`src/rtl/pwm_pkg.sv`:
```
// Shared constants and capture clamp for the PWM datapath (also used by the duty saturator).
package pwm_pkg;

  localparam int W = 26;
  localparam logic [W-1:0] DEF_PERIOD = W'(998);

  // Clamp v into [lo, hi]; hi carries one extra bit so "period+1" never overflows.
  function automatic logic [W-1:0] clamp_u(input logic [W-1:0] v,
                                           input logic [W-1:0] lo,
                                           input logic [W:0]   hi);
    logic [W-1:0] res;
    res = v;
    if (v < lo) begin
      res = lo;
    end else if ({1'b0, v} > hi) begin
      res = hi[W-1:0];
    end
    return res;
  endfunction

endpackage

```
`src/rtl/pwm_window_cmp.sv`:
```
// Combinational high-window decode: is cnt inside [phase, phase+duty) modulo the period?
module pwm_window_cmp
  import pwm_pkg::*;
(
  input  logic [W-1:0] i_cnt,
  input  logic [W-1:0] i_period,
  input  logic [W-1:0] i_phase,
  input  logic [W-1:0] i_duty,
  output logic         o_high
);

  logic [W:0] w_p;
  logic [W:0] w_e;
  logic [W:0] w_e_wrap;

  always_comb begin
    w_p      = {1'b0, i_period} + (W+1)'(1);
    w_e      = {1'b0, i_phase} + {1'b0, i_duty};
    w_e_wrap = w_e - w_p;
    o_high   = 1'b0;
    if (i_duty == '0) begin
      o_high = 1'b0;
    end else if ({1'b0, i_duty} >= w_p) begin
      o_high = 1'b1;
    end else if (w_e <= w_p) begin
      o_high = (i_cnt >= i_phase) && ({1'b0, i_cnt} < w_e);
    end else begin
      // Window runs past the terminal count and continues from zero.
      o_high = (i_cnt >= i_phase) || ({1'b0, i_cnt} < w_e_wrap);
    end
  end

endmodule

```
`src/rtl/pwm_shadow_gen.sv`:
```
// Counter PWM with double-buffered period/duty/phase committed at the period wrap.
module pwm_shadow_gen
  import pwm_pkg::*;
(
  input  logic         clk,
  input  logic         Rst,
  input  logic         en,
  input  logic         load,
  input  logic [W-1:0] period_in,
  input  logic [W-1:0] duty_in,
  input  logic [W-1:0] phase_in,
  output logic         PWMout,
  output logic [W-1:0] cnt,
  output logic         pending,
  output logic         upd_done,
  output logic         per_start,
  output logic         per_mid
);

  logic [W-1:0] r_cnt;
  logic [W-1:0] r_act_per;
  logic [W-1:0] r_act_duty;
  logic [W-1:0] r_act_phase;
  logic [W-1:0] r_sh_per;
  logic [W-1:0] r_sh_duty;
  logic [W-1:0] r_sh_phase;
  logic         r_pending;
  logic         r_upd_done_p1;
  logic         r_pwm_p1;
  logic         r_per_start_p1;
  logic         r_per_mid_p1;

  logic [W-1:0] w_cap_per;
  logic [W-1:0] w_cap_duty;
  logic [W-1:0] w_cap_phase;
  logic         w_wrap;
  logic         w_commit;
  logic         w_high;

  // Phase and duty are clamped against the newly captured period, not the active one.
  always_comb begin
    w_cap_per   = clamp_u(period_in, W'(1), {1'b0, {W{1'b1}}});
    w_cap_phase = clamp_u(phase_in, '0, {1'b0, w_cap_per});
    w_cap_duty  = clamp_u(duty_in, '0, {1'b0, w_cap_per} + (W+1)'(1));
  end

  assign w_wrap   = en && (r_cnt == r_act_per);
  assign w_commit = r_pending && (w_wrap || !en);

  pwm_window_cmp u_window (
    .i_cnt    (r_cnt),
    .i_period (r_act_per),
    .i_phase  (r_act_phase),
    .i_duty   (r_act_duty),
    .o_high   (w_high)
  );

  // Shadow and active register banks; a same-cycle load lands in the shadow after the commit reads it.
  always_ff @(posedge clk or posedge Rst) begin
    if (Rst) begin
      r_sh_per    <= DEF_PERIOD;
      r_sh_duty   <= '0;
      r_sh_phase  <= '0;
      r_act_per   <= DEF_PERIOD;
      r_act_duty  <= '0;
      r_act_phase <= '0;
    end else begin
      if (load) begin
        r_sh_per   <= w_cap_per;
        r_sh_duty  <= w_cap_duty;
        r_sh_phase <= w_cap_phase;
      end
      if (w_commit) begin
        r_act_per   <= r_sh_per;
        r_act_duty  <= r_sh_duty;
        r_act_phase <= r_sh_phase;
      end
    end
  end

  // Stage p0 -> p1: counter advance and registered output/strobes.
  always_ff @(posedge clk or posedge Rst) begin
    if (Rst) begin
      r_cnt          <= '0;
      r_pending      <= 1'b0;
      r_upd_done_p1  <= 1'b0;
      r_pwm_p1       <= 1'b0;
      r_per_start_p1 <= 1'b0;
      r_per_mid_p1   <= 1'b0;
    end else begin
      if (!en || w_wrap) begin
        r_cnt <= '0;
      end else begin
        r_cnt <= r_cnt + W'(1);
      end
      r_pending      <= load || (r_pending && !w_commit);
      r_upd_done_p1  <= w_commit;
      r_pwm_p1       <= en && w_high;
      r_per_start_p1 <= en && (r_cnt == '0);
      r_per_mid_p1   <= en && (r_cnt == (r_act_per >> 1));
    end
  end

  assign PWMout    = r_pwm_p1;
  assign cnt       = r_cnt;
  assign pending   = r_pending;
  assign upd_done  = r_upd_done_p1;
  assign per_start = r_per_start_p1;
  assign per_mid   = r_per_mid_p1;

endmodule

```
`config.mk`:
```
export PLATFORM = asap7
export DESIGN_NAME = pwm_shadow_gen
export DESIGN_NICKNAME = d
export VERILOG_FILES = /design/src/rtl/pwm_pkg.sv /design/src/rtl/pwm_window_cmp.sv /design/src/rtl/pwm_shadow_gen.sv
export SDC_FILE = /design/constraint.sdc
export NUM_CORES = 1
export LEC_CHECK = 0
export BUFFER_PORTS_ARGS = -buffer_cell BUFx2_ASAP7_75t_R
export CELL_PAD_IN_SITES_DETAIL_PLACEMENT = 0
export CELL_PAD_IN_SITES_GLOBAL_PLACEMENT = 1
export CORE_MARGIN = 1
export CORE_UTILIZATION = 46
export CORNER = TC
export CTS_CLUSTER_DIAMETER = 40
export CTS_CLUSTER_SIZE = 24
export DETAILED_ROUTE_END_ITERATION = 7
export PLACE_DENSITY = 0.91
export SKIP_CTS_REPAIR_TIMING = 1
export SYNTH_ARGS = -nofsm -noshare
export SYNTH_HDL_FRONTEND = slang
export SYNTH_SLANG_ARGS = --single-unit
```
`constraint.sdc`:
```
# times in ps, capacitances in fF
create_clock -name clk -period 714 [get_ports clk]
set_clock_uncertainty 15 [all_clocks]
set_input_delay 0 -clock clk [delete_from_list [all_inputs] [get_ports clk]]
set_output_delay 0 -clock clk [all_outputs]
set_load 0.5 [all_outputs]
```
**Word level (Yosys, flattened, before mapping)**

Cells that the tools add are included.
W data, S select, Z words.

- Input bits: 82
- Register bits after elaboration: 187
- Memories: 0
- Latch bits: 0
- Memory bits (read-only): 0
- Output and inout bits: 31
- Bits in writable memories: 0
- Word-level logic and storage cells: 48

- Muxes and demuxes: 7
- Div/mod/pow operators: 0
- Add/sub/neg operators: 5
- Equal/unequal tests: 2
- Reduce and logical (&&, ||, !) cells: 14
- Multipliers: 0
- Bitwise logic cells: 0
- Shift operators: 0
- Order comparisons: 8

Operators by type and width:

| kind | count |
|---|---|
| $mux W26 | 4 |
| $add A26 B1 Y27 const B | 2 |
| $lt A26 B27 Y1 | 2 |
| $logic_not A26 Y1 | 2 |
| $add A26 B26 Y27 | 1 |
| $ge A26 B27 Y1 | 1 |
| $gt A26 B27 Y1 | 1 |
| $le A27 B27 Y1 | 1 |
| $sub A27 B27 Y27 | 1 |
| $add A26 B1 Y26 const B | 1 |
| $eq A26 B25 Y1 | 1 |
| $eq A26 B26 Y1 | 1 |
| $ge A26 B26 Y1 | 1 |
| $gt A26 B26 Y1 | 1 |
| $lt A26 B1 Y1 const B | 1 |
| $logic_and A1 B1 Y1 | 7 |
| $logic_or A1 B1 Y1 | 3 |
| $mux W1 | 3 |
| $logic_not A1 Y1 | 2 |

**Logic depth before layout (Yosys ltp)**

Gate-level depths: netlist of run 1.

- Depth in word-level cells: 8
- Depth in mapped cells: 20
- Mapped depth without buffers: 18

**Hierarchy**

From an unflattened synthesis of run 1, not the netlist that was laid out.

- Cells, all modules: 2209
- Area, all modules: 283.523 µm²

Modules (own cells, without submodules):

| module | seq. area each (µm²) | instances | cells an instance | area an instance (µm²) |
|---|---|---|---|---|
| pwm_shadow_gen | 70.888 | 1 | 1217 | 172.452 |
| pwm_window_cmp | 0.000 | 1 | 992 | 111.070 |

**Worst setup path after synthesis of run 1**

OpenSTA, ideal clock, no wires.

- Path kind: flip-flop to flip-flop
- Start point: register r_act_phase[1]
- End point: register r_pwm_p1 (netlist: PWMout)
- Required time: 680.0 ps
- Path buffers: 1
- Arrival time: 650.8 ps
- Setup time: 19.0 ps
- Period minus slack after synthesis: 684.8 ps
- Setup slack: 29.2 ps
- Stages on the path, launching flop included: 19
- Cell sequence: DFFASRHQNx1 > INVx1 > FAx1 > FAx1 > INVx1 > FAx1 > MAJx2 > OA21x2 > AO31x2 > OA211x2 > OA22x2 > AO221x1 > BUFx3 > XOR2x2 > OR2x2 > MAJx2 > OA211x2 > AND4x1 > AO21x1

- Cells in the longest elaborated chain, start to end: 8

Ends and longest elaborated chain:

| item | RTL line | text |
|---|---|---|
| start, declared | pwm_shadow_gen.sv:23 | `logic [W-1:0] r_act_phase;` |
| start signal, assigned | pwm_shadow_gen.sv:76 | `r_act_phase <= r_sh_phase;` |
| $add A26 B26 Y27 | pwm_window_cmp.sv:18 | `w_e = {1'b0, i_phase} + {1'b0, i_duty};` |
| $sub A27 B27 Y27 | pwm_window_cmp.sv:19 | `w_e_wrap = w_e - w_p;` |
| $lt A26 B27 Y1 | pwm_window_cmp.sv:29 | `o_high = (i_cnt >= i_phase) \|\| ({1'b0, i_cnt} < w_e_wrap);` |
| $logic_or A1 B1 Y1 | pwm_window_cmp.sv:29 |  |
| $mux W1 * | pwm_window_cmp.sv:25 | `end else if (w_e <= w_p) begin` |
| $mux W1 * | pwm_window_cmp.sv:23 | `end else if ({1'b0, i_duty} >= w_p) begin` |
| $mux W1 * | pwm_window_cmp.sv:21 | `if (i_duty == '0) begin` |
| $logic_and A1 B1 Y1 * | pwm_shadow_gen.sv:98 | `r_pwm_p1 <= en && w_high;` |
| end signal, assigned | pwm_shadow_gen.sv:98 |  |
| end, declared | pwm_shadow_gen.sv:29 | `logic r_pwm_p1;` |

Mark *: on every way between the ends. The rest lies on a longest branch, timed or not.
A chain may end at the register's enable or synchronous reset.

**Worst setup path in the final report of run 1**

Ends and elaborated chain as after synthesis.

==> metrics.md, run 1 <==
| Metric | Value |
|---|---|
| Max Cap Viol | 0 |
| Worst setup path class | reg -> reg |
| Final GP Congestion | roughly 0.61 |
| Leak | around 240 nW |
| Most frequent cells in the layout | BUFx2, DFFASRHQNx1, TIEHIx1, INVx1, NAND2x1 |
| Largest net degree at the start of global routing | 83 |
| Num ports | roughly 110 |
| WL per Instance | 2.47 um |
| Row cnt | 90 |
| DRT M2 WL | ~2500 um |
| Port Buffer Count | 112 |
| Worst-path maximum fanout | 6 |
| Die height | between 20 and 30 um |
| Outcome | completed |
| Setup crit end kind | flip-flop |
| Slew Limit Headroom | a little over two fifths |
| Die Width | about 26 um |
| Critical Path Source Type | flip-flop |
| Hold WS | between 2 and 3 ps |
| Vias per std cell | around 8 |
| P&R area growth vs syn | 17.2% |
| H-tree depth | 4 |
| Clk buf depth | 2 |
| Die area | 696 um^2 |
| Sequential-to-total area share from yosys stat | roughly a quarter |
| Initial core utilization | ~46% |
| Synth async-reset ratio | 100% |
| Routed wl M4 | approximately 800 um |
| N_diodes | 0 |
| Tightest Pin Transition | 183 ps |
| Clock Latency Late Sink | ~94 ps |
| Pwr Density | around 6000 nW/um^2 |
| Primary FF master, synth | DFFASRHQNx1 |
| Final worst-path cycle share | 95.1% |
| Worst-path clk slew | about 15 ps |
| Cells after Synth | ~2100 |
| Final Hold Fails | 0 |
| CTS Buf Count | 17 |
| Yosys warns | 1 |
| Register bit total from synthesis | ~190 |
| Routed Antenna Nets | 0 |
| First-pass GRT wire length | 10100 um |
| Final core occ | between 50% and 60% |
| Setup slack after layout | between 30 and 40 ps |
| Clk root buf | BUFx8 |
| Initial drt markers | 570 |
| Drt total wl | 7060 um |
| Max-slew violations | 0 |
| CP Data Required Time | between 700 and 800 ps |
| Vias in the first global route | 18460 |
| Synth unique cells | 49 |
| Synthesized area | between 200 and 300 um^2 |
| Most common cell after layout, fill and taps aside | BUFx2 |
| Final nets | approximately 2800 |
| RSZ-0062 raised after global routing | false |
| Core area | 592 um^2 |
| Max Clk Rate | 1470 MHz |
| Worst min path class | in -> reg |
| Num Clock Sinks | between 150 and 200 |
| Worst VDD drop | about 0.0027 V |
| Share of cells above drive strength 1 | about half |
| Via count | 22750 |
| TritonRoute pass-1 iters | 4 |
| Mean post-synth cell area | 0.130 um^2 |
| Global Route Usage Sum | 11.3% |
| Gr ovfl total | 0 |
| Post-Place Setup Slack | -3.93 ps |
| Post-DP HPWL | about 5400 um |
| Design Power | 0.00191 W |
| CTS tree | done |
| Fin crit period | about 680 ps |
| Final setup viols | 0 |
| WP data arrival | between 700 and 800 ps |
| DRC | 0 |
| Wire length on M3 | approximately 3500 um |
[area by class of cell]
class / instances / area [um^2]
tap: 180 / 5.25
sequential: 187 / 70.9
clock buffer: 20 / 5.86
timing repair buffer: 498 / 37.5
fill: 2795 / 271
multi-input combinational: 1584 / 183
inverter: 191 / 8.49
tie: 187 / 8.18
clock inverter: 10 / 1.41
[routing by layer]
metal	share of wire, %	up-vias	GRT usage (%)
M7	0	-	0
M6	0.028	0	0
M5	3.2	2	2.89
M4	11	144	2.52
M3	50	1713	22.1
M2	36	12537	27.9
M1	-	8354	-
[critical path, stage by stage, from the launching register on]
cell and delay (ps):
DFFASRHQNx1 62, INVx1 24, FAx1 32, MAJx2 38, AOI21x1 20, AOI221x1 33, OR5x1 69, AND4x1 26
OR3x1 45, XOR2x2 53, AND4x1 40, AOI221x1 29, OA211x2 46, OR3x1 32, MAJx2 28, OR3x1 31
AO32x1 30, AO21x1 22
[cells by family after synthesis]
logic type | count (synthesis) | share of synthesized area, %
and+or+nand+nor | 684 | 23.1
DFF | 187 | 25.9
buffers and inverters | 340 | 7.15
adders and majority gates | 85 | 4.16
other | 1 | 0.0160
AOI/OAI and AO/OA | 590 | 26.4
xor gates and xnor gates | 225 | 13.2
[worst paths after layout]
path / slack, ps / from / cells after the start / end
worst min-delay path: 3 / load / 4 / r_sh_phase[15]
min in group asynchronous: 11 / Rst / 8 / r_sh_per[1]
worst min register to register: 41 / r_sh_phase[14] / 1 / r_sh_phase[14]
worst max register to register: 35 / r_act_phase[1] / 17 / PWMout
worst max-delay path: 35 / r_act_phase[1] / 17 / PWMout
max in group asynchronous: 533 / Rst / 9 / r_sh_per[2]
[synth_stat cells (all sizes together), types with 18 or more instances]
cell type	n	area [um^2]
AO21	81	7.09
OR3	77	6.74
INV	191	8.37
AND4	41	4.20
AO221	33	4.81
BUF	149	11.2
XNOR2	145	23.3
AOI211	19	3.32
AO22	32	4.20
OAI21	30	3.50
OA211	86	10.0
OR2	67	5.86
MAJ	82	10.8
OA21	136	13.9
OR4	40	4.08
NOR2	47	4.11
DFFASRHQN	187	70.9
AND3	64	5.61
XOR2	80	12.8
OAI22	19	2.77
NAND2	186	16.3
OR5	18	2.10
AOI21	76	8.86
AND2	111	9.77
[metrics by stage]
stage          TNS (ps)  std cells  area [um^2]
3_3_place_gp          0       2495          289
5_1_grt               0       2857          321
4_1_cts           -10.6       2525          296
3_5_place_dp      -3.93       2495          289
6_report              0       2857          321
2_1_floorplan         0       2298          282
[where the power goes]
| part | leakage, nW | switching [W] | internal, W |
|---|---|---|---|
| clock | 10.4 | 0.000135 | 0.000182 |
| sequential | 33.6 | 0.0000562 | 0.000308 |
| combinational | 195 | 0.000611 | 0.000622 |
| total | 239 | 0.000803 | 0.00111 |
[registers in the layout (all words and copies together), names as in the netlist]
signal / flops
upd_done: 1
pending: 1
r_sh_per: 26
r_act_per: 26
cnt: 26
r_sh_phase: 26
per_start: 1
per_mid: 1
r_act_duty: 26
r_sh_duty: 26
PWMout: 1
r_act_phase: 26
Power figures use the tool's default switching activity.
==> run 2: changes to the inputs <==
- SYNTH_HIERARCHICAL: default -> 1
- SYNTH_MINIMUM_KEEP_SIZE: default -> 0
==> metrics.md, run 2 <==
| Metric | Value |
|---|---|
| TritonRoute pass-1 iters | 4 |
| Core area | about 610 um^2 |
| Placed Cells incl. Taps | 2636 |
| H-tree depth | 4 |
| Count leader, synth | INVx1 |
| Post-synth top area share | approximately 25% |
| Die Width | 26.8 um |
| Die area | 720 um^2 |
| Leak | ~260 nW |
| Final setup viols | 0 |
| Cells after Synth | around 2200 |
| Synth async-reset ratio | 100% |
| Setup crit end kind | flip-flop |
| Synth unique cells | 49 |
| Fillers | around 2900 |
| Initial drt markers | 737 |
| Worst-path maximum fanout | 3 |
| Register bit total from synthesis | around 190 |
| Outcome | completed |
| Max Cap Viol | 0 |
| DRC | 0 |
| RSZ-0062 raised after global routing | true |
| Critical Path Source Type | flip-flop |
| Row cnt | just over 90 |
| Final nets | about 2900 |
| Worst reg-to-reg path cell count | 23 |
| Most common cell after layout, fill and taps aside | BUFx2 |
| Synthesized area | 284 um^2 |
| Placed inst area | 302 um^2 |
| Fin area | 339 um^2 |
| WP data arrival | roughly 770 ps |
| Slew Limit Headroom | about a third |
| Top cell type by total area after synthesis | DFFASRHQNx1 |
| WL per Instance | ~2.5 um |
| Final worst-path cycle share | ~100% |
| N_diodes | 0 |
| Max Clk Rate | between 1000 and 1500 MHz |
| Final Hold Fails | 0 |
| Primary FF master, synth | DFFASRHQNx1 |
| Final Non-Filler Cells | 3034 |
| Final GP Congestion | between 0.6 and 0.7 |
| Largest cells by area after synthesis | DFFASRHQNx1, XNOR2x2, NAND2x1 |
| Design Power | 0.00200 W |
| Tightest Pin Transition | ~220 ps |
| Hold path endpoint | r_sh_duty[9] |
| Drt total wl | ~7700 um |
| Sequential-to-total area share from yosys stat | 25.0% |
| Clock Latency Late Sink | 84 ps |
| DRT M2 WL | approximately 2800 um |
| Max-slew violations | 0 |
| Num Clock Sinks | ~190 |
| Vias in the first global route | between 15000 and 20000 |
| Initial core utilization | a little under half |
| Worst hold path depth | 7 |
| First-pass GRT wire length | about 11000 um |
| Wire length on M3 | roughly 3900 um |
| Global Route Usage Sum | 11.7% |
| Yosys warns | 33 |
| Hold Crit Start | duty_in[9] |
| Clk root buf | BUFx8 |
| Worst min path class | in -> reg |
| CP Data Required Time | roughly 770 ps |
| R2R Path Start | r_act_duty[0] |
| Setup TNS | 0 ps |
| Final core occ | between 50% and 60% |
| Worst setup path class | reg -> reg |
| R2R setup slack | 4 ps |
| P&R area growth vs syn | 19.4% |
| Via count | between 20000 and 25000 |
| Clk buf depth | 2 |
| Top cells by count, synth | INVx1, NAND2x1, DFFASRHQNx1, OA21x2, XNOR2x2 |
| Most frequent cells in the layout | BUFx2, INVx1, NAND2x1, DFFASRHQNx1, TIEHIx1 |
| Crit. Startpoint | r_act_duty[0] |
| Worst-path clk slew | approximately 17 ps |
| Port Buffer Count | 112 |
| Pwr Density | between 5000 and 6000 nW/um^2 |
| Num ports | roughly 110 |
| Die height | 26.8 um |
| CTS Buf Count | 17 |
| Vias per std cell | roughly 8 |
| Routed wl M4 | approximately 870 um |
| Mean post-synth cell area | roughly 0.13 um^2 |
| Fin crit period | approximately 700 ps |
| Share of cells above drive strength 1 | 46.5% |
| Routed Antenna Nets | 0 |
| Post-DP HPWL | about 5900 um |
| Worst R2R End | PWMout |
| CTS tree | done |
| Worst VDD drop | ~0.0028 V |
| Largest net degree at the start of global routing | between 100 and 150 |
| Gr ovfl total | 0 |
==> run 2: cell families (layout without fill, tap and decap cells) <==
kind of cell             count (synthesis)  count (layout)  share of synthesized area [%]
AND/OR/NAND/NOR                        766             766                           25.4
AO/OA/AOI/OAI                          608             608                           26.5
buffers and inverters                  350             807                           6.79
XOR/XNOR                               238             238                           13.5
flip-flops                             187             187                           25.0
adder cells (fa/ha/maj)                 59              59                           2.78
other                                    1             187                         0.0154
==> run 2: through the flow <==
step	setup WS, ps	hold slack [ps]
after floorplan	2.88	-8.22
after global placement	-8.40	4.65
after detailed placement	-17.2	5.11
after CTS	-26.5	-89.9
after global routing	-12.8	0.816
final	3.98	1.03
==> run 2: final cells by class <==
type                            instances  area, um^2  area share [%]
Clock buffer                           18        5.51            1.63
Tie cell                              187        8.18            2.42
Clock inverter                         14        2.99           0.883
Multi-Input combinational cell       1671         193            57.1
Tap cell                              182        5.31            1.57
Inverter                              226        10.0            2.95
Timing Repair Buffer                  549        42.3            12.5
Sequential cell                       187        70.9            20.9
==> run 2: routing by layer <==
metal  vias to the layer above  GRT usage [%]  part of all wire (%)
M1                        8961              -                     -
M2                       13385           27.6                    36
M3                        1842           23.8                    50
M4                         174           3.20                    11
M5                           8           2.28                   2.4
M6                           4              0                 0.013
M7                           -          0.177                  0.16
==> run 2: worst max path at each step <==
stage / slack [ps] / cells past startpoint / end
after floorplan: 3 / 22 / PWMout
after global placement: -8 / 22 / PWMout
after global routing: -13 / 22 / PWMout
after detailed placement: -17 / 22 / PWMout
final: 4 / 23 / PWMout
after CTS: -27 / 22 / PWMout
==> run 2: power breakdown <==
group	internal, W	switching, W
Clock	0.000182	0.000157
Sequential	0.000311	0.0000298
Combinational	0.000684	0.000639
==> run 2: critical path: stages, from the launching register on <==
cell,delay (ps)
DFFASRHQNx1,55
INVx1,12
AND2x2,24
FAx1,39
BUFx3,30
XNOR2x2,34
XNOR2x2,33
BUFx6f,20
AOI22x1,9
OA211x2,36
AO21x1,27
AO32x1,35
AND5x1,28
OA21x2,29
OA211x2,33
OR4x1,48
BUFx3,27
XNOR2x1,25
OR3x1,34
AOI21x1,12
AO32x1,27
AO31x2,25
AOI211x1,16
AND2x2,23
